This run uses the IHP SG13G2 PDK with a modified .lib file. The gates' delay, capacitance and power values were changed, so the results differ from those of the original IHP SG13G2. The other PDK files (.lef, .gds, wire RC) are unchanged.

**config.mk**
```make
export PLATFORM = ihp-sg13g2
export DESIGN_NAME = mem_stage
export DESIGN_NICKNAME = d
export VERILOG_FILES = /design/src/rtl/params_pkg.sv /design/src/rtl/mem_stage_lsu_align.sv /design/src/rtl/mem_stage.sv
export SDC_FILE = /design/constraint.sdc
export NUM_CORES = 1
export LEC_CHECK = 0
export BUFFER_PORTS_ARGS = -buffer_cell sg13g2_buf_1
export CORE_ASPECT_RATIO = 1.2
export CORE_MARGIN = 35
export CORE_UTILIZATION = 40
export DETAILED_ROUTE_END_ITERATION = 6
export LIB_FILES = /design/modified/sg13g2_stdcell_typ_1p20V_25C.lib
export PLACE_DENSITY = 0.78
export SKIP_CTS_REPAIR_TIMING = 1
export SYNTH_ARGS = -nofsm -noshare
export SYNTH_HDL_FRONTEND = slang
export SYNTH_HIERARCHICAL = 1
export SYNTH_SLANG_ARGS = --single-unit
```
**constraint.sdc**
```tcl
create_clock -name clk_i -period 2.75 [get_ports clk_i]
set_input_delay 0.55 -clock clk_i [delete_from_list [all_inputs] [get_ports clk_i]]
set_output_delay 0.55 -clock clk_i [all_outputs]
set_load 0.01 [all_outputs]
```
**src/rtl/params_pkg.sv**
```systemverilog
// Shared types and constants for the memory stage of the core.
//   mem_op_e    : memory operation carried down the pipeline
//   mem_state_e : bus transaction FSM states
//   trap_t      : trap record (valid, cause, tval) carried alongside an instruction
//   ex_mem_t    : registered EX/MEM contents consumed by mem_stage
//   mem_wb_t    : next MEM/WB contents produced by mem_stage
package params_pkg;

  localparam logic [31:0] NOP_INSN = 32'h0000_0013;  // addi x0, x0, 0

  localparam logic [3:0] LOAD_MISALIGNED  = 4'd4;
  localparam logic [3:0] LOAD_FAULT       = 4'd5;
  localparam logic [3:0] STORE_MISALIGNED = 4'd6;
  localparam logic [3:0] STORE_FAULT      = 4'd7;

  typedef enum logic [3:0] {
    MEM_NONE, LB, LH, LW, LBU, LHU, SB, SH, SW
  } mem_op_e;

  typedef enum logic [2:0] {
    IDLE, WAIT_GNT, WAIT_RSP, DONE, DRAIN
  } mem_state_e;

  typedef struct packed {
    logic        valid;
    logic [3:0]  cause;
    logic [31:0] tval;
  } trap_t;

  typedef struct packed {
    logic        valid;
    logic [31:0] insn;
    logic [31:0] pc;
    logic [31:0] alu_result;
    logic [31:0] store_data;
    mem_op_e     mem_op;
    logic [4:0]  rd_addr;
    trap_t       carried_trap;
  } ex_mem_t;

  typedef struct packed {
    logic        valid;
    logic [31:0] insn;
    logic [31:0] pc;
    logic [4:0]  rd_addr;
    logic [31:0] rd_wdata;
    logic        rd_we;
    trap_t       carried_trap;
  } mem_wb_t;

  function automatic logic is_load(input mem_op_e op);
    return op inside {LB, LH, LW, LBU, LHU};
  endfunction

  function automatic logic is_store(input mem_op_e op);
    return op inside {SB, SH, SW};
  endfunction

endpackage

```
**src/rtl/mem_stage_lsu_align.sv**
```systemverilog
// lsu_align: purely combinational byte-lane logic for the memory stage.
//   mem_op_i      : operation in MEM
//   offset_i      : address bits [1:0]
//   store_data_i  : register value to store
//   rdata_i       : captured load word from the bus
//   misaligned_o  : halfword on odd address or word not on a 4-byte boundary
//   wstrb_o       : byte enables for stores (0 for non-stores)
//   wdata_o       : store data replicated across all lanes
//   load_data_o   : extracted and sign/zero-extended load result
module lsu_align
  import params_pkg::*;
(
  input  mem_op_e     mem_op_i,
  input  logic [1:0]  offset_i,
  input  logic [31:0] store_data_i,
  input  logic [31:0] rdata_i,
  output logic        misaligned_o,
  output logic [3:0]  wstrb_o,
  output logic [31:0] wdata_o,
  output logic [31:0] load_data_o
);

  // Bring the addressed byte/halfword down to bit 0 before extending.
  logic [15:0] lane_data;

  // NOTE: every output gets a default before the case so no path leaves
  // a value unassigned, which would otherwise infer a latch.
  always_comb begin
    misaligned_o = 1'b0;
    wstrb_o      = 4'b0000;
    wdata_o      = 32'h0;
    load_data_o  = 32'h0;
    lane_data    = 16'(rdata_i >> {offset_i, 3'b000});
    unique case (mem_op_i)
      LB:  load_data_o = {{24{lane_data[7]}}, lane_data[7:0]};
      LBU: load_data_o = {24'h0, lane_data[7:0]};
      LH: begin
        misaligned_o = offset_i[0];
        load_data_o  = {{16{lane_data[15]}}, lane_data[15:0]};
      end
      LHU: begin
        misaligned_o = offset_i[0];
        load_data_o  = {16'h0, lane_data[15:0]};
      end
      LW: begin
        misaligned_o = |offset_i;
        load_data_o  = rdata_i;
      end
      SB: begin
        wstrb_o = 4'b0001 << offset_i;
        wdata_o = {4{store_data_i[7:0]}};
      end
      SH: begin
        misaligned_o = offset_i[0];
        wstrb_o      = 4'b0011 << offset_i;
        wdata_o      = {2{store_data_i[15:0]}};
      end
      SW: begin
        misaligned_o = |offset_i;
        wstrb_o      = 4'hF;
        wdata_o      = store_data_i;
      end
      default: ;
    endcase
  end

endmodule

```
**src/rtl/mem_stage.sv**
```systemverilog
// mem_stage: memory stage of the core. Runs at most one load/store on the
// data bus per instruction, converts misaligned or faulting accesses into
// traps and builds the next MEM/WB contents.
//   clk_i, rst_i        : clock, synchronous active-high reset
//   mem_pipeline_q      : registered EX/MEM contents
//   mem_flush_i         : kill the instruction in MEM
//   mem_wb_stall_i      : MEM/WB register not accepting
//   mem_stall_o         : hold EX/MEM and everything upstream
//   wb_pipeline_d       : next MEM/WB contents (bubble while stalled/flushed)
//   dmem_req_o/we_o/addr_o/wstrb_o/wdata_o : request channel
//   dmem_gnt_i          : request accepted this cycle
//   dmem_rvalid_i/rdata_i/err_i            : response channel
module mem_stage
  import params_pkg::*;
#(
  parameter int XLEN = 32  // only 32 is supported
) (
  input  logic            clk_i,
  input  logic            rst_i,
  input  ex_mem_t         mem_pipeline_q,
  input  logic            mem_flush_i,
  input  logic            mem_wb_stall_i,
  output logic            mem_stall_o,
  output mem_wb_t         wb_pipeline_d,
  output logic            dmem_req_o,
  output logic            dmem_we_o,
  output logic [XLEN-1:0] dmem_addr_o,
  output logic [3:0]      dmem_wstrb_o,
  output logic [XLEN-1:0] dmem_wdata_o,
  input  logic            dmem_gnt_i,
  input  logic            dmem_rvalid_i,
  input  logic [XLEN-1:0] dmem_rdata_i,
  input  logic            dmem_err_i
);

  mem_state_e  state_q, state_d;
  logic [31:0] rdata_q, rdata_d;
  logic        err_q, err_d;

  logic        ld, st, misaligned, need_access, bus_stall, access_err;
  logic [31:0] addr, wdata, load_data;
  logic [3:0]  wstrb;

  assign addr = mem_pipeline_q.alu_result;
  assign ld   = is_load(mem_pipeline_q.mem_op);
  assign st   = is_store(mem_pipeline_q.mem_op);

  lsu_align u_align (
    .mem_op_i     (mem_pipeline_q.mem_op),
    .offset_i     (addr[1:0]),
    .store_data_i (mem_pipeline_q.store_data),
    .rdata_i      (rdata_q),
    .misaligned_o (misaligned),
    .wstrb_o      (wstrb),
    .wdata_o      (wdata),
    .load_data_o  (load_data)
  );

  assign need_access = mem_pipeline_q.valid && (ld || st) &&
                       !mem_pipeline_q.carried_trap.valid &&
                       !misaligned && !mem_flush_i;

  // Request fields come straight from EX/MEM, which is held by mem_stall_o
  // while the request is pending, so they stay stable until the grant.
  assign dmem_we_o    = st;
  assign dmem_addr_o  = {addr[31:2], 2'b00};
  assign dmem_wstrb_o = wstrb;
  assign dmem_wdata_o = wdata;

  always_comb begin
    state_d    = state_q;
    rdata_d    = rdata_q;
    err_d      = err_q;
    dmem_req_o = 1'b0;
    unique case (state_q)
      IDLE: begin
        dmem_req_o = need_access;
        if (need_access && dmem_gnt_i) state_d = WAIT_RSP;
        else if (need_access)          state_d = WAIT_GNT;
      end
      WAIT_GNT: begin
        // Nothing has been granted yet, so a flush can simply withdraw.
        dmem_req_o = !mem_flush_i;
        if (mem_flush_i)     state_d = IDLE;
        else if (dmem_gnt_i) state_d = WAIT_RSP;
      end
      WAIT_RSP: begin
        if (dmem_rvalid_i) begin
          if (mem_flush_i) begin
            state_d = IDLE;
          end else begin
            rdata_d = dmem_rdata_i;
            err_d   = dmem_err_i;
            state_d = DONE;
          end
        end else if (mem_flush_i) begin
          // The granted access still owes a response; swallow it first.
          state_d = DRAIN;
        end
      end
      DONE: begin
        if (!mem_wb_stall_i || mem_flush_i) state_d = IDLE;
      end
      DRAIN: begin
        if (dmem_rvalid_i) state_d = IDLE;
      end
      default: state_d = IDLE;
    endcase
  end

  assign bus_stall = (state_q == IDLE && need_access) ||
                     (state_q inside {WAIT_GNT, WAIT_RSP, DRAIN});
  assign mem_stall_o = bus_stall || mem_wb_stall_i;

  // Captured error only belongs to the instruction that finished its access.
  assign access_err = (state_q == DONE) && err_q;

  always_comb begin
    wb_pipeline_d      = '0;
    wb_pipeline_d.insn = NOP_INSN;
    if (mem_pipeline_q.valid && !bus_stall && !mem_flush_i) begin
      wb_pipeline_d.valid   = 1'b1;
      wb_pipeline_d.insn    = mem_pipeline_q.insn;
      wb_pipeline_d.pc      = mem_pipeline_q.pc;
      wb_pipeline_d.rd_addr = mem_pipeline_q.rd_addr;
      if (mem_pipeline_q.carried_trap.valid) begin
        wb_pipeline_d.carried_trap = mem_pipeline_q.carried_trap;
      end else if (misaligned) begin
        wb_pipeline_d.carried_trap = '{valid: 1'b1,
                                       cause: st ? STORE_MISALIGNED : LOAD_MISALIGNED,
                                       tval:  addr};
      end else if (access_err) begin
        wb_pipeline_d.carried_trap = '{valid: 1'b1,
                                       cause: st ? STORE_FAULT : LOAD_FAULT,
                                       tval:  addr};
      end else if (ld) begin
        wb_pipeline_d.rd_we    = 1'b1;
        wb_pipeline_d.rd_wdata = load_data;
      end else if (!st) begin
        wb_pipeline_d.rd_we    = 1'b1;
        wb_pipeline_d.rd_wdata = addr;
      end
    end
  end

  // NOTE: state is updated with non-blocking assignments so every flop
  // samples the pre-edge values computed above, independent of block order.
  always_ff @(posedge clk_i) begin
    if (rst_i) begin
      state_q <= IDLE;
      rdata_q <= 32'h0;
      err_q   <= 1'b0;
    end else begin
      state_q <= state_d;
      rdata_q <= rdata_d;
      err_q   <= err_d;
    end
  end

endmodule

```
**ihp-sg13g2_excerpts/config.mk**
```make
# From ihp-sg13g2/config.mk (excerpt)
# The design's config.mk overrides what is set with ?=.
export DONT_USE_CELLS += \
sg13g2_lgcp_1 \
sg13g2_sighold \
sg13g2_slgcp_1 \
sg13g2_dfrbp_2
export IO_PLACER_V ?= Metal2
export IO_PLACER_H ?= Metal3
export CORE_MARGIN ?= 17.5
export PLACE_DENSITY ?= 0.65
export MIN_ROUTING_LAYER    ?= Metal2
export MAX_ROUTING_LAYER    ?= Metal5
```
**ihp-sg13g2_excerpts/tech.lef**
```lef
# From ihp-sg13g2/lef/sg13g2_tech.lef (excerpt)
LAYER Metal2
  TYPE ROUTING ;
  DIRECTION VERTICAL ;
  PITCH 0.48 ;
  WIDTH 0.20 ;
END Metal2
LAYER Metal3
  TYPE ROUTING ;
  DIRECTION HORIZONTAL ;
  PITCH 0.42 ;
  WIDTH 0.20 ;
END Metal3
LAYER Metal4
  TYPE ROUTING ;
  DIRECTION VERTICAL ;
  PITCH 0.48 ;
  WIDTH 0.20 ;
END Metal4
LAYER Metal5
  TYPE ROUTING ;
  DIRECTION HORIZONTAL ;
  PITCH 0.42 ;
  WIDTH 0.20 ;
END Metal5
# From ihp-sg13g2/lef/sg13g2_stdcell.lef (excerpt)
SITE CoreSite
  CLASS CORE ;
  SIZE 0.48 BY 3.78 ;
END CoreSite
```
**ihp-sg13g2_excerpts/setRC.tcl**
```tcl
# From ihp-sg13g2/setRC.tcl (excerpt)
# Resistance in kohm and capacitance in pF, per um of wire. Final timing uses extracted values instead.
set_layer_rc -layer Metal2 -resistance 2.53519E-03 -capacitance 1.69121E-04
set_layer_rc -layer Metal3 -resistance 1.54329E-03 -capacitance 1.82832E-04
set_layer_rc -layer Metal4 -resistance 6.31424E-04 -capacitance 1.66454E-04
set_layer_rc -layer Metal5 -resistance 6.84051E-04 -capacitance 8.57431E-05
set_wire_rc -signal -resistance 2.07259E-03 -capacitance 1.73072E-04
set_wire_rc -clock -resistance 2.48603E-03 -capacitance 1.44812E-04
```
**ihp-sg13g2_excerpts/modified/cells.lib**
```liberty
/* Modified .lib (not the original IHP SG13G2 values) */
/* An excerpt, not the whole library; the values are the modified ones that the flow read. It holds,
   for a selection of cell families, the type with the most instances after synthesis of run 1. It
   also covers part of the worst setup path after synthesis of run 1. Delay tables are given for
   some arcs of that path, cut to the rows and columns near its slews and loads. Where several
   tables fit an arc's edges, the slowest sets its delay; tables that set no delay on this path are
   left out. The other tables are samples, cut to their first index points. Everything else is left
   out. */
/* /design/modified/sg13g2_stdcell_typ_1p20V_25C.lib (modified) */
library (sg13g2_stdcell_typ_1p20V_25C) {
  delay_model : table_lookup;
  capacitive_load_unit (1,pf);
  leakage_power_unit : "1pW";
  time_unit : "1ns";
  voltage_unit : "1V";
  input_threshold_pct_fall : 50;
  input_threshold_pct_rise : 50;
  nom_voltage : 1.2;
  output_threshold_pct_fall : 50;
  output_threshold_pct_rise : 50;
  slew_lower_threshold_pct_fall : 20;
  slew_lower_threshold_pct_rise : 20;
  slew_upper_threshold_pct_fall : 80;
  slew_upper_threshold_pct_rise : 80;
  power_lut_template (POWER_7x7ds1) {
    variable_1 : input_transition_time;
    variable_2 : total_output_net_capacitance;
  }
  lu_table_template (TIMING_DELAY_7x7ds1) {
    variable_1 : input_net_transition;
    variable_2 : total_output_net_capacitance;
  }
  power_lut_template (passive_POWER_7x1ds1) {
    variable_1 : input_transition_time;
  }
  cell (sg13g2_a22oi_1) {
    area : 10.8486;
    cell_leakage_power : 127.756;
    pin (Y) {
      direction : "output";
      function : "!((A1*A2)+(B1*B2))";
      timing () {
        related_pin : "B1";
        timing_sense : negative_unate;
        timing_type : combinational;
        when : "(A1 * !A2)";
        cell_rise (TIMING_DELAY_7x7ds1) {
          index_1 ("0.0186, 0.0966, 0.174");
          index_2 ("0.001, 0.0234, 0.039");
          values ( \
            "0.0689848, 0.229035, 0.338178", \
            "0.105988, 0.272525, 0.382005", \
            "0.131228, 0.314157, 0.424521" \
          );
        }
      }
    }
    pin (A1) {
      direction : "input";
      capacitance : 0.00325879;
      rise_capacitance : 0.0032346;
      fall_capacitance : 0.00328298;
    }
    pin (A2) {
      direction : "input";
      capacitance : 0.00325047;
      rise_capacitance : 0.00330441;
      fall_capacitance : 0.00319655;
    }
    pin (B1) {
      direction : "input";
      capacitance : 0.00318976;
      rise_capacitance : 0.0033338;
      fall_capacitance : 0.00304573;
    }
    pin (B2) {
      direction : "input";
      capacitance : 0.00316616;
      rise_capacitance : 0.00323273;
      fall_capacitance : 0.0030996;
    }
  }
  cell (sg13g2_and2_1) {
    area : 9.072;
    cell_leakage_power : 140.362;
    pin (X) {
      direction : "output";
      function : "(A*B)";
      timing () {
        related_pin : "A";
        timing_sense : positive_unate;
        timing_type : combinational;
        cell_rise (TIMING_DELAY_7x7ds1) {
          index_1 ("0.0186, 0.0966");
          index_2 ("0.001, 0.0234");
          values ( \
            "0.0682864, 0.139134", \
            "0.101442, 0.173292" \
          );
        }
      }
      internal_power () {
        related_pin : "B";
        rise_power (POWER_7x7ds1) {
          index_1 ("0.0186, 0.0966");
          index_2 ("0.001, 0.0234, 0.039");
          values ( \
            "0.0143828, 0.0151235, 0.0151279", \
            "0.013929, 0.0145921, 0.0147694" \
          );
        }
      }
    }
    pin (A) {
      direction : "input";
      capacitance : 0.00236458;
      rise_capacitance : 0.00236626;
      fall_capacitance : 0.00236289;
    }
    pin (B) {
      direction : "input";
      capacitance : 0.00235859;
      rise_capacitance : 0.00240823;
      fall_capacitance : 0.00230895;
    }
  }
  cell (sg13g2_buf_1) {
    area : 7.2576;
    cell_leakage_power : 164.372;
    pin (X) {
      direction : "output";
      function : "A";
    }
    pin (A) {
      direction : "input";
      capacitance : 0.00190125;
      rise_capacitance : 0.00192589;
      fall_capacitance : 0.0018766;
    }
  }
  cell (sg13g2_buf_16) {
    area : 45.36;
    pin (X) {
      direction : "output";
      function : "A";
      timing () {
        related_pin : "A";
        timing_sense : positive_unate;
        timing_type : combinational;
        cell_fall (TIMING_DELAY_7x7ds1) {
          index_1 ("0.0186, 0.0966");
          index_2 ("0.001, 0.3744, 0.624");
          values ( \
            "0.0864784, 0.177497, 0.226477", \
            "0.137215, 0.230007, 0.278866" \
          );
        }
      }
    }
    pin (A) {
      direction : "input";
      capacitance : 0.0143219;
      rise_capacitance : 0.0145621;
      fall_capacitance : 0.0140818;
    }
  }
  cell (sg13g2_buf_2) {
    area : 9.072;
    pin (X) {
      direction : "output";
      function : "A";
      timing () {
        related_pin : "A";
        timing_sense : positive_unate;
        timing_type : combinational;
        cell_fall (TIMING_DELAY_7x7ds1) {
          index_1 ("0.0186, 0.0966");
          index_2 ("0.001, 0.0468, 0.078");
          values ( \
            "0.0836353, 0.167918, 0.216057", \
            "0.13334, 0.219404, 0.26766" \
          );
        }
      }
    }
    pin (A) {
      direction : "input";
      capacitance : 0.00220018;
      rise_capacitance : 0.00223692;
      fall_capacitance : 0.00216344;
    }
  }
  cell (sg13g2_buf_8) {
    area : 23.5872;
    pin (X) {
      direction : "output";
      function : "A";
      timing () {
        related_pin : "A";
        timing_sense : positive_unate;
        timing_type : combinational;
        cell_fall (TIMING_DELAY_7x7ds1) {
          index_1 ("0.0186, 0.0966, 0.174");
          index_2 ("0.001, 0.1872, 0.312");
          values ( \
            "0.0863659, 0.17616, 0.225094", \
            "0.137271, 0.228723, 0.277739", \
            "0.171164, 0.26558, 0.314616" \
          );
        }
      }
    }
    pin (A) {
      direction : "input";
      capacitance : 0.00719526;
      rise_capacitance : 0.00731543;
      fall_capacitance : 0.00707508;
    }
  }
  cell (sg13g2_dfrbpq_1) {
    area : 48.9888;
    cell_leakage_power : 551.357;
    pin (Q) {
      direction : "output";
      function : "IQ";
      timing () {
        related_pin : "CLK";
        timing_sense : non_unate;
        timing_type : rising_edge;
        cell_rise (TIMING_DELAY_7x7ds1) {
          index_1 ("0.0186, 0.0966, 0.174");
          index_2 ("0.001, 0.0234");
          values ( \
            "0.271983, 0.385507", \
            "0.337356, 0.451881", \
            "0.38202, 0.496335" \
          );
        }
      }
    }
    pin (CLK) {
      direction : "input";
      capacitance : 0.00235423;
      rise_capacitance : 0.00252395;
      fall_capacitance : 0.00215622;
      internal_power () {
        rise_power (passive_POWER_7x1ds1) {
          index_1 ("0.0186, 0.0966");
          values ( \
            "0.0176749, 0.0170568" \
          );
        }
      }
    }
    pin (D) {
      direction : "input";
      capacitance : 0.00120668;
      rise_capacitance : 0.0011981;
      fall_capacitance : 0.00121526;
    }
    pin (RESET_B) {
      direction : "input";
      capacitance : 0.00432366;
      rise_capacitance : 0.0043321;
      fall_capacitance : 0.00431662;
    }
    ff (IQ,IQN) {
      clear : "RESET_B'";
      clocked_on : "CLK";
      next_state : "D";
    }
  }
  cell (sg13g2_inv_1) {
    area : 5.4432;
    cell_leakage_power : 59.853;
    pin (Y) {
      direction : "output";
      function : "!(A)";
      timing () {
        related_pin : "A";
        timing_sense : negative_unate;
        timing_type : combinational;
        cell_rise (TIMING_DELAY_7x7ds1) {
          index_1 ("0.0186, 0.0966");
          index_2 ("0.001, 0.0234");
          values ( \
            "0.0189195, 0.0781051", \
            "0.0366467, 0.117189" \
          );
        }
      }
    }
    pin (A) {
      direction : "input";
      capacitance : 0.00275275;
      rise_capacitance : 0.00280243;
      fall_capacitance : 0.00270308;
    }
  }
  cell (sg13g2_mux2_1) {
    area : 18.144;
    cell_leakage_power : 416.313;
    pin (X) {
      direction : "output";
      function : "(!S*A0)+(S*A1)";
      timing () {
        related_pin : "A0";
        timing_sense : positive_unate;
        timing_type : combinational;
        cell_rise (TIMING_DELAY_7x7ds1) {
          index_1 ("0.0186, 0.0966, 0.174");
          index_2 ("0.001, 0.0234, 0.039");
          values ( \
            "0.0909821, 0.172309, 0.223429", \
            "0.13188, 0.213591, 0.264821", \
            "0.159711, 0.24245, 0.293845" \
          );
        }
      }
    }
    pin (A0) {
      direction : "input";
      capacitance : 0.00308641;
      rise_capacitance : 0.00313354;
      fall_capacitance : 0.00303927;
    }
    pin (A1) {
      direction : "input";
      capacitance : 0.00320192;
      rise_capacitance : 0.00324886;
      fall_capacitance : 0.00315498;
    }
    pin (S) {
      direction : "input";
      capacitance : 0.00560584;
      rise_capacitance : 0.00565721;
      fall_capacitance : 0.00555447;
    }
  }
  cell (sg13g2_nand2_1) {
    area : 7.2576;
    cell_leakage_power : 83.683;
    pin (Y) {
      direction : "output";
      function : "!(A*B)";
      internal_power () {
        related_pin : "B";
        rise_power (POWER_7x7ds1) {
          index_1 ("0.0186, 0.0966");
          index_2 ("0.001, 0.0234, 0.039");
          values ( \
            "0.00226342, 0.00243461, 0.00240597", \
            "0.00208641, 0.00227666, 0.00228269" \
          );
        }
      }
    }
    pin (A) {
      direction : "input";
      capacitance : 0.00239532;
      rise_capacitance : 0.00242994;
      fall_capacitance : 0.0023607;
    }
    pin (B) {
      direction : "input";
      capacitance : 0.00247184;
      rise_capacitance : 0.0025697;
      fall_capacitance : 0.00237397;
    }
  }
  cell (sg13g2_nand3_1) {
    area : 9.072;
    pin (Y) {
      direction : "output";
      function : "!(A*B*C)";
      timing () {
        related_pin : "C";
        timing_sense : negative_unate;
        timing_type : combinational;
        cell_fall (TIMING_DELAY_7x7ds1) {
          index_1 ("0.0186, 0.0966, 0.174");
          index_2 ("0.001, 0.0234, 0.039");
          values ( \
            "0.0548651, 0.184812, 0.274025", \
            "0.0795772, 0.214812, 0.304503", \
            "0.0958934, 0.240176, 0.331048" \
          );
        }
      }
    }
    pin (A) {
      direction : "input";
      capacitance : 0.00239021;
      rise_capacitance : 0.00242006;
      fall_capacitance : 0.00236035;
    }
    pin (B) {
      direction : "input";
      capacitance : 0.00249788;
      rise_capacitance : 0.00258538;
      fall_capacitance : 0.00241038;
    }
    pin (C) {
      direction : "input";
      capacitance : 0.00247271;
      rise_capacitance : 0.00257321;
      fall_capacitance : 0.00237221;
    }
  }
  cell (sg13g2_nor2_2) {
    area : 10.8864;
    cell_leakage_power : 255.426;
    pin (Y) {
      direction : "output";
      function : "!(A+B)";
    }
    pin (A) {
      direction : "input";
      capacitance : 0.00731218;
      rise_capacitance : 0.00725458;
      fall_capacitance : 0.00736979;
    }
    pin (B) {
      direction : "input";
      capacitance : 0.00706144;
      rise_capacitance : 0.00724641;
      fall_capacitance : 0.00687646;
    }
  }
  cell (sg13g2_nor2b_1) {
    area : 9.072;
    pin (Y) {
      direction : "output";
      function : "!(A+!B_N)";
      timing () {
        related_pin : "B_N";
        timing_sense : positive_unate;
        timing_type : combinational;
        cell_rise (TIMING_DELAY_7x7ds1) {
          index_1 ("0.0186, 0.0966, 0.174, 0.3294");
          index_2 ("0.001, 0.0234, 0.039");
          values ( \
            "0.0668583, 0.188975, 0.272484", \
            "0.098049, 0.220396, 0.304162", \
            "0.1181, 0.240615, 0.324351", \
            "0.146624, 0.269879, 0.35381" \
          );
        }
      }
    }
    pin (A) {
      direction : "input";
      capacitance : 0.00368358;
      rise_capacitance : 0.0037767;
      fall_capacitance : 0.00359047;
    }
    pin (B_N) {
      direction : "input";
      capacitance : 0.00285507;
      rise_capacitance : 0.00289312;
      fall_capacitance : 0.00281703;
    }
  }
  cell (sg13g2_o21ai_1) {
    area : 9.072;
    cell_leakage_power : 159.566;
    pin (Y) {
      direction : "output";
      function : "!((A1+A2)*B1)";
      timing () {
        related_pin : "A2";
        timing_sense : negative_unate;
        timing_type : combinational;
        cell_fall (TIMING_DELAY_7x7ds1) {
          index_1 ("0.0186, 0.0966, 0.174");
          index_2 ("0.001, 0.0234");
          values ( \
            "0.0570175, 0.193826", \
            "0.0907201, 0.244674", \
            "0.109143, 0.286595" \
          );
        }
      }
    }
    pin (A1) {
      direction : "input";
      capacitance : 0.00293325;
      rise_capacitance : 0.00301384;
      fall_capacitance : 0.00285266;
    }
    pin (A2) {
      direction : "input";
      capacitance : 0.00290632;
      rise_capacitance : 0.00306896;
      fall_capacitance : 0.00274368;
    }
    pin (B1) {
      direction : "input";
      capacitance : 0.00279238;
      rise_capacitance : 0.00287067;
      fall_capacitance : 0.00271409;
    }
  }
  cell (sg13g2_or3_1) {
    area : 12.7008;
    cell_leakage_power : 129.238;
    pin (X) {
      direction : "output";
      function : "(A+B+C)";
      timing () {
        related_pin : "A";
        timing_sense : positive_unate;
        timing_type : combinational;
        cell_rise (TIMING_DELAY_7x7ds1) {
          index_1 ("0.0186, 0.0966");
          index_2 ("0.001, 0.0234, 0.039");
          values ( \
            "0.0645564, 0.132197, 0.175907", \
            "0.105442, 0.173477, 0.217147" \
          );
        }
      }
    }
    pin (A) {
      direction : "input";
      capacitance : 0.00217915;
      rise_capacitance : 0.00218804;
      fall_capacitance : 0.00217027;
    }
    pin (B) {
      direction : "input";
      capacitance : 0.00212321;
      rise_capacitance : 0.00215408;
      fall_capacitance : 0.00209234;
    }
    pin (C) {
      direction : "input";
      capacitance : 0.00201859;
      rise_capacitance : 0.00209949;
      fall_capacitance : 0.0019377;
    }
  }
  cell (sg13g2_tiehi) {
    area : 7.2576;
    cell_leakage_power : 66.776;
    pin (L_HI) {
      direction : "output";
      function : "1";
    }
  }
  cell (sg13g2_xnor2_1) {
    area : 14.5152;
    cell_leakage_power : 198.662;
    pin (Y) {
      direction : "output";
      function : "!(A^B)";
      timing () {
        related_pin : "A";
        timing_sense : non_unate;
        timing_type : combinational;
        cell_rise (TIMING_DELAY_7x7ds1) {
          index_1 ("0.0186, 0.0966, 0.174");
          index_2 ("0.001, 0.0234, 0.039");
          values ( \
            "0.0848579, 0.290807, 0.431101", \
            "0.127823, 0.340989, 0.481851", \
            "0.154514, 0.384333, 0.526411" \
          );
        }
      }
    }
    pin (A) {
      direction : "input";
      capacitance : 0.00550935;
      rise_capacitance : 0.00554188;
      fall_capacitance : 0.00547683;
    }
    pin (B) {
      direction : "input";
      capacitance : 0.00498654;
      rise_capacitance : 0.00500742;
      fall_capacitance : 0.00496567;
    }
  }
}
```
The following results are with the modified .lib, not the original.
* The excerpt's cells in the synthesized netlist of run 1
Cells by type:
- nand2_1 | number 137, area 994.3 µm²
- and2_1 | number 79, area 716.7 µm²
- o21ai_1 | number 74, area 671.3 µm²
- inv_1 | number 69, area 375.6 µm²
- a22oi_1 | number 60, area 650.9 µm²
- buf_1 | number 52, area 377.4 µm²
- dfrbpq_1 | number 36, area 1763.6 µm²
- nor2_2 | number 31, area 337.5 µm²
- nor2b_1 | number 23, area 208.7 µm²
- buf_8 | number 17, area 401.0 µm²
- buf_2 | number 17, area 154.2 µm²
- mux2_1 | number 6, area 108.9 µm²
- buf_16 | number 4, area 181.4 µm²
- nand3_1 | number 4, area 36.3 µm²
- xnor2_1 | number 2, area 29.0 µm²
- or3_1 | number 1, area 12.7 µm²
- tiehi | number 1, area 7.3 µm²
- other types (21) | number 129, area 1359.0 µm²
- total | number 742, area 8385.7 µm²

* Slew, load and delay along the worst setup path after synthesis of run 1
OpenSTA, ideal clock, no wires.
Start of the path: path kind input to output, arrival at the input port 0.5500 ns
Arcs:
- buf_2 | arc A to X, edge in and out fall to fall, slew at the input 0.0000 ns, fanout 10, load capacitance 0.0362 pF, arc delay 0.1362 ns
- buf_2 | arc A to X, edge in and out fall to fall, slew at the input 0.0908 ns, fanout 10, load capacitance 0.0279 pF, arc delay 0.1802 ns
- a21o_1 | arc A2 to X, edge in and out fall to fall, slew at the input 0.0769 ns, fanout 1, load capacitance 0.0030 pF, arc delay 0.1571 ns
- a22oi_1 | arc B1 to Y, edge in and out fall to rise, slew at the input 0.0345 ns, fanout 1, load capacitance 0.0031 pF, arc delay 0.0914 ns
- o21ai_1 | arc A2 to Y, edge in and out rise to fall, slew at the input 0.0826 ns, fanout 3, load capacitance 0.0089 pF, arc delay 0.1376 ns
- a21oi_1 | arc B1 to Y, edge in and out fall to rise, slew at the input 0.1247 ns, fanout 2, load capacitance 0.0101 pF, arc delay 0.1664 ns
- nor2b_1 | arc B_N to Y, edge in and out rise to rise, slew at the input 0.1488 ns, fanout 3, load capacitance 0.0101 pF, arc delay 0.1615 ns
- nand3_1 | arc C to Y, edge in and out rise to fall, slew at the input 0.1065 ns, fanout 1, load capacitance 0.0071 pF, arc delay 0.1186 ns
- buf_8 | arc A to X, edge in and out fall to fall, slew at the input 0.0921 ns, fanout 6, load capacitance 0.0538 pF, arc delay 0.1602 ns
- buf_16 | arc A to X, edge in and out fall to fall, slew at the input 0.0515 ns, fanout 10, load capacitance 0.0737 pF, arc delay 0.1257 ns
- nor2_2 | arc A to Y, edge in and out fall to rise, slew at the input 0.0420 ns, fanout 1, load capacitance 0.0100 pF, arc delay 0.0689 ns
At the end point: arrival time 2.0541 ns, required time 2.2000 ns, path slack 0.1459 ns

The following results are with the modified .lib, not the original.
==> results.ini, run 1 <==
[pwr]
p_sw_frac=0.191
power.share.sequential=0.508
p_leak_nw=679
power_switching_w=0.000433
clkPwrFrac=0.218
power_density_nw_per_um2=182
p_comb_frac=0.274
internal-power_w=0.00184
peakVddDrop_mv=4.62

[min_path]
hold_path_depth=2
hp-class=reg2reg
hold_start=err_q
holdPathEnd=err_q

[floorplanning]
ios=425
die_height_um=229
start_util=0.410
die_w_um=202
die_area_um2=46200
taps=0
core_area_um2=20500
num_rows=41

[synth]
synth_ff_type=dfrbpq_1
synthCells=742
synth_comb_area_leader=simple AND/OR/NAND/NOR gates
synth_warnings=4
synth_common_cells=137 x nand2_1, 79 x and2_1, 74 x o21ai_1
synthXorXnorAreaFrac=0.00519
syn-cell-area_um2=8390
synth_top_area_cell=dfrbpq_1
yosysSeqAreaShare=0.210
muxShareOfSynthArea=0.0130
postSynthAreaPerCell_um2=11.3
synth_most_common_cell=nand2_1
synth_top_area_share=0.210
synth_cell_types=38
synth-seq-cells=36
synth_compound_gate_area_share=0.255
synthSimpleGateAreaFrac=0.329
yosys-top-cells-area=dfrbpq_1 21%, nand2_1 12%, and2_1 8.5%, o21ai_1 8.0%, a22oi_1 7.8%

[cells_and_area]
final_area_um2=12500
final_util=0.609
nets=1476
final_cells=1264
final_layout_size_suffix_gt1_frac=0.119
syn2layout_area_growth_pct=48.5
n_antenna_cell=0

[global_route]
grt_max_degree=9
grt_usage=0.119
grt_overflow=0
grt_pass1_vias=6397
antenna_found_initial=0
grt_pass1_wl_um=58100

[critical_path]
worstPathArrival_ps=2140
r2r-end=rdata_q[6]
startpoint_type=input port
rr_startpoint=state_q[1]
worstSetupPathType=in2out
regToRegSetupSlack_ps=970
crit_required_ps=2200
reg2reg_depth=7
crit_path_end_kind=primary output
critPathMaxFanout=8

[detailed_routing]
drcViolationCount=0
first_pass_iters=5
wl_um=44700
wl_metal2_um=22400
vias=7009
wl_metal4_um=2900
wl_per_cell_um=35.4
dr_wl_metal3_um=19300
ant_nets=0
drt-vias-per-instance=5.55
initialDrtViolationCount=465

[sta]
worst-slew-pin-transition_ps=354
holdWs_ps=475
finalCriticalPeriod_ps=2690
max_freq_mhz=372
slew_headroom=0.859
slew_violations=0
hold_violations=0
drv_fanout=0
fin_crit_sh=0.977
finalSetupViolCount=0
fin_skew_ps=2.67
rsz0062_at_grt=true

[run]
maxCapViolCount=0

[cts]
clkSinkCount=36
clockBufferDepth=2
cts_tree=built
numCtsBuffers=9
clk_latency_ps=230
ctsRootBufferMaster=buf_8
cts.clk_slew.worst_paths_ps=30
h-tree-depth=3

[place]
portBuffers=422
place_inst=1237
place_congestion=0.829
place_area_um2=11600
dp_hpwl_um=40300

[run_status]
outcome=completed

==> routing by layer <==
layer,GRT usage,share of wire
Metal5,0.000742,0.0025
Metal4,0.00883,0.065
Metal3,0.188,0.43
Metal2,0.292,0.50
==> registers in the layout, indices dropped and copies added (netlist names) <==
| signal | flops |
|---|---|
| state_q | 3 |
| rdata_q | 32 |
| err_q | 1 |
==> worst max-delay path by stage <==
stage | endpoint | cells past startpoint | start | slack, ps
floorplan | wb_pipeline_d[41] | 11 | mem_pipeline_q[79] | 150
global placement | wb_pipeline_d[43] | 12 | mem_pipeline_q[79] | -90
detailed placement | wb_pipeline_d[43] | 12 | mem_pipeline_q[79] | -130
CTS | wb_pipeline_d[43] | 12 | mem_pipeline_q[79] | -130
global route | wb_pipeline_d[7] | 9 | mem_flush_i | -70
finish | wb_pipeline_d[3] | 9 | mem_flush_i | 60
==> area by class of cell <==
class                           instances  area (µm²)
Tie cell                               38         276
Sequential cell                        36        1760
Timing Repair Buffer                  567        4700
Clock buffer                            9         212
Inverter                               70         388
Multi-Input combinational cell        540        5090
Fill cell                            1199        8000
Clock inverter                          4        21.8
==> stage by stage <==
stage / setup TNS [ps] / setup slack, ps / total power [W]
global placement: -1890 / -86.4 / 0.00172
floorplan: 0 / 146 / 0.00149
finish: 0 / 62.1 / 0.00227
detailed placement: -3730 / -130 / 0.00172
global route: -539 / -69.0 / 0.00234
CTS: -3950 / -133 / 0.00221
==> power by group through the flow <==
stage / Clock [W] / Sequential (W) / Combinational (W)
detailed placement: 0 / 0.00117 / 0.000557
global route: 0.000516 / 0.00115 / 0.000668
finish: 0.000495 / 0.00115 / 0.000623
floorplan: 0 / 0.00116 / 0.000325
CTS: 0.000498 / 0.00115 / 0.000559
global placement: 0 / 0.00117 / 0.000553
==> worst max-delay path, stage by stage <==
cell and delay, ps:
buf_1 150, nand2b_2 180, a21o_1 190, nor2_1 170, nand2_1 130, buf_2 210
buf_2 180, o21ai_1 170, buf_2 200
==> cell families (layout without fill, tap and decap cells) <==
group           after synthesis  count (layout)
other cells                   2              38
buf+inv                     164             650
flops                        36              36
compound gates              211             211
mux                           6               6
simple gates                320             320
xor+xnor                      3               3
==> layout by cell type, fill, tap and decap left out, types with 36 or more instances in the layout <==
cell	n
inv_1	72
a22oi_1	60
and2_1	79
nand2_1	133
dfrbpq_1	36
a21oi_1	47
tiehi	36
o21ai_1	74
buf_1	475
buf_2	67
No activity file was read; power rests on OpenSTA's default activity.
==> run 2, diff against run 1 <==
--- a/config.mk
+++ b/config.mk
@@ -6,7 +6,7 @@
 export NUM_CORES = 1
 export LEC_CHECK = 0
 export BUFFER_PORTS_ARGS = -buffer_cell sg13g2_buf_1
-export CORE_ASPECT_RATIO = 1.2
+export CORE_ASPECT_RATIO = 0.7
 export CORE_MARGIN = 35
 export CORE_UTILIZATION = 40
 export DETAILED_ROUTE_END_ITERATION = 6
The following results are with the modified .lib, not the original.
==> run 2 against run 1 <==
Worst setup slack better by 24 ps. Register-to-register slack worse by 120 ps. Count of clock-buffer cells in the layout stayed put. Clock skew is essentially flat. Design area decreased by 1.7%. Final cell count fell by 1.1%. Via count decreased by 1.2%. Wire length decreased by 1.0%. Die area grew 0.52%. Maximum frequency rose by 0.90%. Sequential power about the same. Non-clock buffer count fell by 14. Critical path type unchanged. Critical endpoint is now wb_pipeline_d[0]. Largest power group unchanged.
==> results.ini, run 2 (same netlist as run 1, synthesis figures left out) <==
[cts]
clkSinkCount=36  ; unchanged
h-tree-depth=3  ; unchanged
clk_latency_ps=230  ; about the same
clockBufferDepth=2  ; unchanged
cts_tree=built
cts.clk_slew.worst_paths_ps=40  ; about the same
ctsRootBufferMaster=buf_8
numCtsBuffers=9  ; unchanged

[sta]
finalSetupViolCount=0  ; unchanged
slew_violations=0  ; unchanged
worst-slew-pin-transition_ps=413  ; +58.2 ps
fin_ws_ps=86.0  ; +23.9 ps
finalCriticalPeriod_ps=2660  ; -23.9 ps
fin_skew_ps=2.93  ; +0.262 ps
hold_violations=0  ; unchanged
fin_crit_sh=0.969  ; -0.00869
slew_headroom=0.835  ; -0.0232
max_freq_mhz=375  ; +0.90%
drv_fanout=0  ; unchanged

[critical_path]
worstPathArrival_ps=2110  ; -30 ps
startpoint=mem_flush_i
critical_path.cell_chain=buf_1 > nand2b_2 > a21o_1 > nor2_2 > nand2_1 > buf_2 > buf_1 > o21ai_1 > buf_1
reg2reg_depth=7  ; unchanged
r2r-end=rdata_q[24]
worstSetupPathType=in2out
rr_startpoint=state_q[1]
critical_path.slowest_cell=buf_1
crit_top_cell=buf_1
slowest_delay_ps=250  ; +40 ps
startpoint_type=input port
regToRegSetupSlack_ps=850  ; -120 ps
critPathMaxFanout=7  ; -1
crit_path_end_kind=primary output
crit_required_ps=2200  ; about the same

[cells_and_area]
n_antenna_cell=0  ; unchanged
nets=1462  ; -0.95%
syn2layout_area_growth_pct=46.0
layout_commonest_cell=buf_1
n_fill_cell=1227  ; +2.3%
final_cells=1250  ; -1.1%
ff_latch_area_um2=1770  ; +0.21%
multiInputGateArea_um2=5090  ; about the same
final_layout_size_suffix_gt1_frac=0.0976  ; -0.0219
layout_common_cells=490 x buf_1, 135 x nand2_1, 79 x and2_1
largest_reg_flops=32  ; unchanged
regMostFlops=rdata_q
reg_top3=rdata_q (32), state_q (3), err_q (1)

[detailed_routing]
vias=6926  ; -1.2%
first_pass_iters=5  ; unchanged
wl_metal4_um=1720  ; -41%
dr_wl_metal3_um=20400  ; +5.7%
ant_nets=0  ; unchanged
topRoutingLayerUsed=Metal5
initialDrtViolationCount=573  ; +23%
drt-vias-per-instance=5.54  ; about the same
wl_um=44200  ; -1.0%
wl_per_cell_um=35.4  ; +0.11%
drcViolationCount=0  ; unchanged
wl_metal2_um=22100  ; -1.2%

[global_route]
grt_pass1_vias=6592  ; +3.0%
antenna_found_initial=0  ; unchanged
grt_overflow=0  ; unchanged
grt_pass1_wl_um=57500  ; -1.0%
grt_usage=0.116  ; -0.00341
grt_max_degree=9  ; unchanged

[run]
maxCapViolCount=0  ; unchanged

[place]
dp_hpwl_um=40100  ; -0.42%
place_ws_ps=-256  ; -126 ps
place_congestion=0.659  ; -20%
portBuffers=422  ; unchanged
place_inst=1232  ; -0.40%

[pwr]
power_density_nw_per_um2=184  ; +1.2%
internal-power_w=0.00182  ; -0.61%
peakVddDrop_mv=5.77  ; +25%
power_switching_w=0.000433  ; about the same
p_leak_nw=661  ; -2.6%
p_sw_frac=0.192  ; +0.000972
clkPwrFrac=0.217  ; about the same
p_comb_frac=0.272  ; -0.002
power.share.sequential=0.511  ; +0.003

[floorplanning]
num_rows=31  ; -24%
die_height_um=191  ; -16%
die_w_um=243  ; +20%
die_area_um2=46500  ; +0.52%
ios=425  ; unchanged
start_util=0.414  ; +0.00423
taps=0  ; unchanged
core_area_um2=20200  ; -1.0%

[min_path]
hold_start=err_q
holdPathEnd=err_q
hp-class=reg2reg
hold_path_depth=2  ; unchanged

[run_status]
outcome=completed

-- run 2: cell types whose count changed in the layout (fill, tap and decap cells not counted), sizes merged --
| cell | delta |
|---|---|
| buf | -14 |
-- run 2: routing by layer --
| metal | vias to the layer above | global-route usage |
|---|---|---|
| Metal5 | - | 0 |
| Metal4 | 2 | 0 |
| Metal2 | 3220 | 0.273 |
| Metal3 | 295 | 0.197 |
| Metal1 | 3409 | - |
-- run 2: final cells by class --
cell class | instances | share of cell area
Clock buffer | 9 | 0.0173
Clock inverter | 4 | 0.00178
Inverter | 70 | 0.0316
Multi-Input combinational cell | 540 | 0.416
Sequential cell | 36 | 0.144
Tie cell | 38 | 0.0225
Timing Repair Buffer | 553 | 0.367
-- run 2: how the worst max path moves through the flow --
stage                                    to  slack (ps)  depth (start not counted)
final                      wb_pipeline_d[0]          90                          9
after global routing       wb_pipeline_d[0]         -90                          8
after CTS                 wb_pipeline_d[53]        -270                         10
after detailed placement  wb_pipeline_d[53]        -260                         10
after global placement    wb_pipeline_d[38]        -180                         12
after floorplan           wb_pipeline_d[41]         150                         11
-- run 2: critical path: cells and delay by family --
kind,cells,cell delay [ps]
and+or+nand+nor,3,440
AOI/OAI and AO/OA,2,410
buffers and inverters,4,700
-- run 2: through the flow --
| step | TNS (ps) | util | cell area, µm² | hold slack, ps | total power [W] |
|---|---|---|---|---|---|
| 2_1_floorplan | 0 | - | 8650 | 437 | 0.00149 |
| 3_3_place_gp | -2380 | 0.568 | 11500 | 464 | 0.00172 |
| 3_5_place_dp | -4880 | 0.568 | 11500 | 469 | 0.00172 |
| 4_1_cts | -5510 | 0.579 | 11700 | 486 | 0.00221 |
| 5_1_grt | -166 | 0.605 | 12200 | 499 | 0.00233 |
| 6_report | 0 | 0.605 | 12200 | 483 | 0.00226 |
-- run 2: power groups by stage --
stage	Sequential, W	Clock [W]	Combinational (W)
after floorplan	0.00116	0	0.000325
after global placement	0.00117	0	0.000549
after detailed placement	0.00117	0	0.000555
after CTS	0.00115	0.000496	0.000557
after global routing	0.00115	0.000517	0.000656
final	0.00115	0.000491	0.000614
==> run 3, diff against run 2 <==
--- a/config.mk
+++ b/config.mk
@@ -6,13 +6,14 @@
 export NUM_CORES = 1
 export LEC_CHECK = 0
 export BUFFER_PORTS_ARGS = -buffer_cell sg13g2_buf_1
-export CORE_ASPECT_RATIO = 0.7
 export CORE_MARGIN = 35
 export CORE_UTILIZATION = 40
 export DETAILED_ROUTE_END_ITERATION = 6
 export LIB_FILES = /design/modified/sg13g2_stdcell_typ_1p20V_25C.lib
+export MAX_ROUTING_LAYER = Metal4
 export PLACE_DENSITY = 0.78
 export SKIP_CTS_REPAIR_TIMING = 1
+export SLEW_MARGIN = 20
 export SYNTH_ARGS = -nofsm -noshare
 export SYNTH_HDL_FRONTEND = slang
 export SYNTH_HIERARCHICAL = 1
The following results are with the modified .lib, not the original.
==> run 3 against run 2 <==
The flow now finishes with violations (negative setup slack). Design area increased by 7.5%. Register-to-register slack better by 90 ps. Sequential power is essentially flat. Sequential share of layout area shrank 1.0 points. Flip-flop and latch count did not move. Worst setup slack worse by 100 ps. Critical path type unchanged. Critical endpoint is now wb_pipeline_d[46]. Largest cell class is now buffers.
==> results.ini, run 3 (same netlist as run 1, synthesis figures left out) <==
[detailed_routing]
wl_per_cell_um=36.0  ; +1.8%
topRoutingLayerUsed=Metal4
vias=7153  ; +3.3%
wl_metal2_um=23100  ; +4.6%
drt-vias-per-instance=5.65  ; +2.0%
wl_um=45600  ; +3.1%
dr_wl_metal3_um=20300  ; -0.82%
drcViolationCount=0  ; unchanged
initialDrtViolationCount=609  ; +6.3%
first_pass_iters=7  ; +2
ant_nets=0  ; unchanged
wl_metal4_um=2250  ; +31%

[pwr]
peakVddDrop_mv=3.03  ; -48%
p_total_w=0.00232  ; +2.9%
p_leak_nw=656  ; -0.71%
power_density_nw_per_um2=177  ; -4.2%

[sta]
fin_skew_ps=3.43  ; +0.502 ps
worst-slew-pin-transition_ps=357  ; -55.3 ps
max_freq_mhz=361  ; -3.8%
slew_violations=0  ; unchanged
fin_ws_ps=-18.1  ; -104 ps
drv_fanout=0  ; unchanged
finalCriticalPeriod_ps=2770  ; +104 ps
finalSetupViolCount=5  ; +5
rsz0062_at_grt=true
hold_violations=0  ; unchanged
slew_headroom=0.857  ; +0.0221
fin_crit_sh=1.01  ; +0.0379

[critical_path]
crit_path_end_kind=primary output
regToRegSetupSlack_ps=940  ; +90 ps
worstSetupPathType=in2out
reg2reg_depth=7  ; unchanged
startpoint_type=input port
r2r-end=rdata_q[21]
rr_startpoint=state_q[1]
critPathMaxFanout=8  ; +1
worstPathArrival_ps=2220  ; +110 ps
crit_required_ps=2200  ; about the same

[cells_and_area]
layout_common_cells=427 x buf_1, 120 x nand2_1, 85 x buf_2
final_cells=1266  ; +1.3%
final_area_um2=13200  ; +7.5%
final_layout_size_suffix_gt1_frac=0.171  ; +0.0738
regMostFlops=rdata_q
final_util=0.651  ; +0.0464
n_antenna_cell=0  ; unchanged
reg_top3=rdata_q (32), state_q (3), err_q (1)
nets=1478  ; +1.1%
layout_commonest_cell=buf_1
largest_reg_flops=32  ; unchanged
syn2layout_area_growth_pct=56.9

[cts]
ctsRootBufferMaster=buf_8
cts_tree=built
h-tree-depth=3  ; unchanged
clockBufferDepth=2  ; unchanged
numCtsBuffers=9  ; unchanged
clk_latency_ps=230  ; about the same
cts.clk_slew.worst_paths_ps=30  ; about the same
clkSinkCount=36  ; unchanged

[place]
place_area_um2=11600  ; +0.79%
place_congestion=0.941  ; +43%
dp_hpwl_um=39500  ; -1.4%
portBuffers=422  ; unchanged
place_inst=1242  ; +0.81%

[floorplanning]
taps=0  ; unchanged
ios=425  ; unchanged
die_w_um=215  ; -12%
die_height_um=215  ; +12%
die_area_um2=46100  ; -0.69%
num_rows=37  ; +19%
start_util=0.415  ; +0.000855
core_area_um2=20200  ; -0.21%

[global_route]
grt_pass1_wl_um=56000  ; -2.6%
antenna_found_initial=0  ; unchanged
grt_usage=0.158  ; +0.0421
grt_max_degree=9  ; unchanged
grt_overflow=0  ; unchanged
grt_pass1_vias=6593  ; +0.015%

[run_status]
violations=negative setup slack
outcome=finished, violations left

[min_path]
hold_start=rdata_q[5]
hp-class=reg2reg
hold_path_depth=2  ; unchanged
holdPathEnd=rdata_q[5]

[run]
maxCapViolCount=0  ; unchanged

run 3: cell count changes in the layout (fill, tap and decap cells not counted), sizes merged:
cell	before	now
buf	562	578
run 3: routing by layer:
layer	up-vias	GRT usage
Metal4	0	0.00199
Metal2	3335	0.272
Metal1	3446	-
Metal3	372	0.191
Metal5	-	-
run 3: through the flow:
step | hold slack [ps] | setup slack, ps | setup TNS, ps
2_1_floorplan | 437 | 146 | 0
3_3_place_gp | 467 | -157 | -4100
3_5_place_dp | 488 | -156 | -5810
4_1_cts | 506 | -165 | -6490
5_1_grt | 530 | -112 | -3980
6_report | 495 | -18.1 | -43.5
run 3: final cells by class:
class,instances,area [µm²]
fill,1089,7050
tie,38,276
sequential,36,1770
clock buffer,9,212
multi-input combinational,540,5150
clock inverter,4,21.8
inverter,70,386
timing repair buffer,569,5350
run 3: how the worst max path moves through the flow:
stage                             from                 to  depth (start not counted)
floorplan           mem_pipeline_q[79]  wb_pipeline_d[41]                         11
global placement    mem_pipeline_q[45]  wb_pipeline_d[11]                         12
detailed placement  mem_pipeline_q[45]   wb_pipeline_d[9]                         12
CTS                 mem_pipeline_q[45]   wb_pipeline_d[9]                         12
global route        mem_pipeline_q[42]  wb_pipeline_d[14]                         13
finish              mem_pipeline_q[42]  wb_pipeline_d[46]                         12
run 3: worst max-delay path: stages:
cell and delay, ps:
buf_16 80, a21o_1 140, a22oi_1 100, o21ai_1 160, buf_2 170, a21oi_2 130, nor2b_1 130, nand3_1 180
buf_8 200, buf_2 160, nor2_2 70, buf_2 150
run 3: power breakdown:
group          switching [W]  internal [W]
logic               0.000308      0.000374
clock network       0.000127      0.000361
registers         0.00000574       0.00115
total               0.000441       0.00188
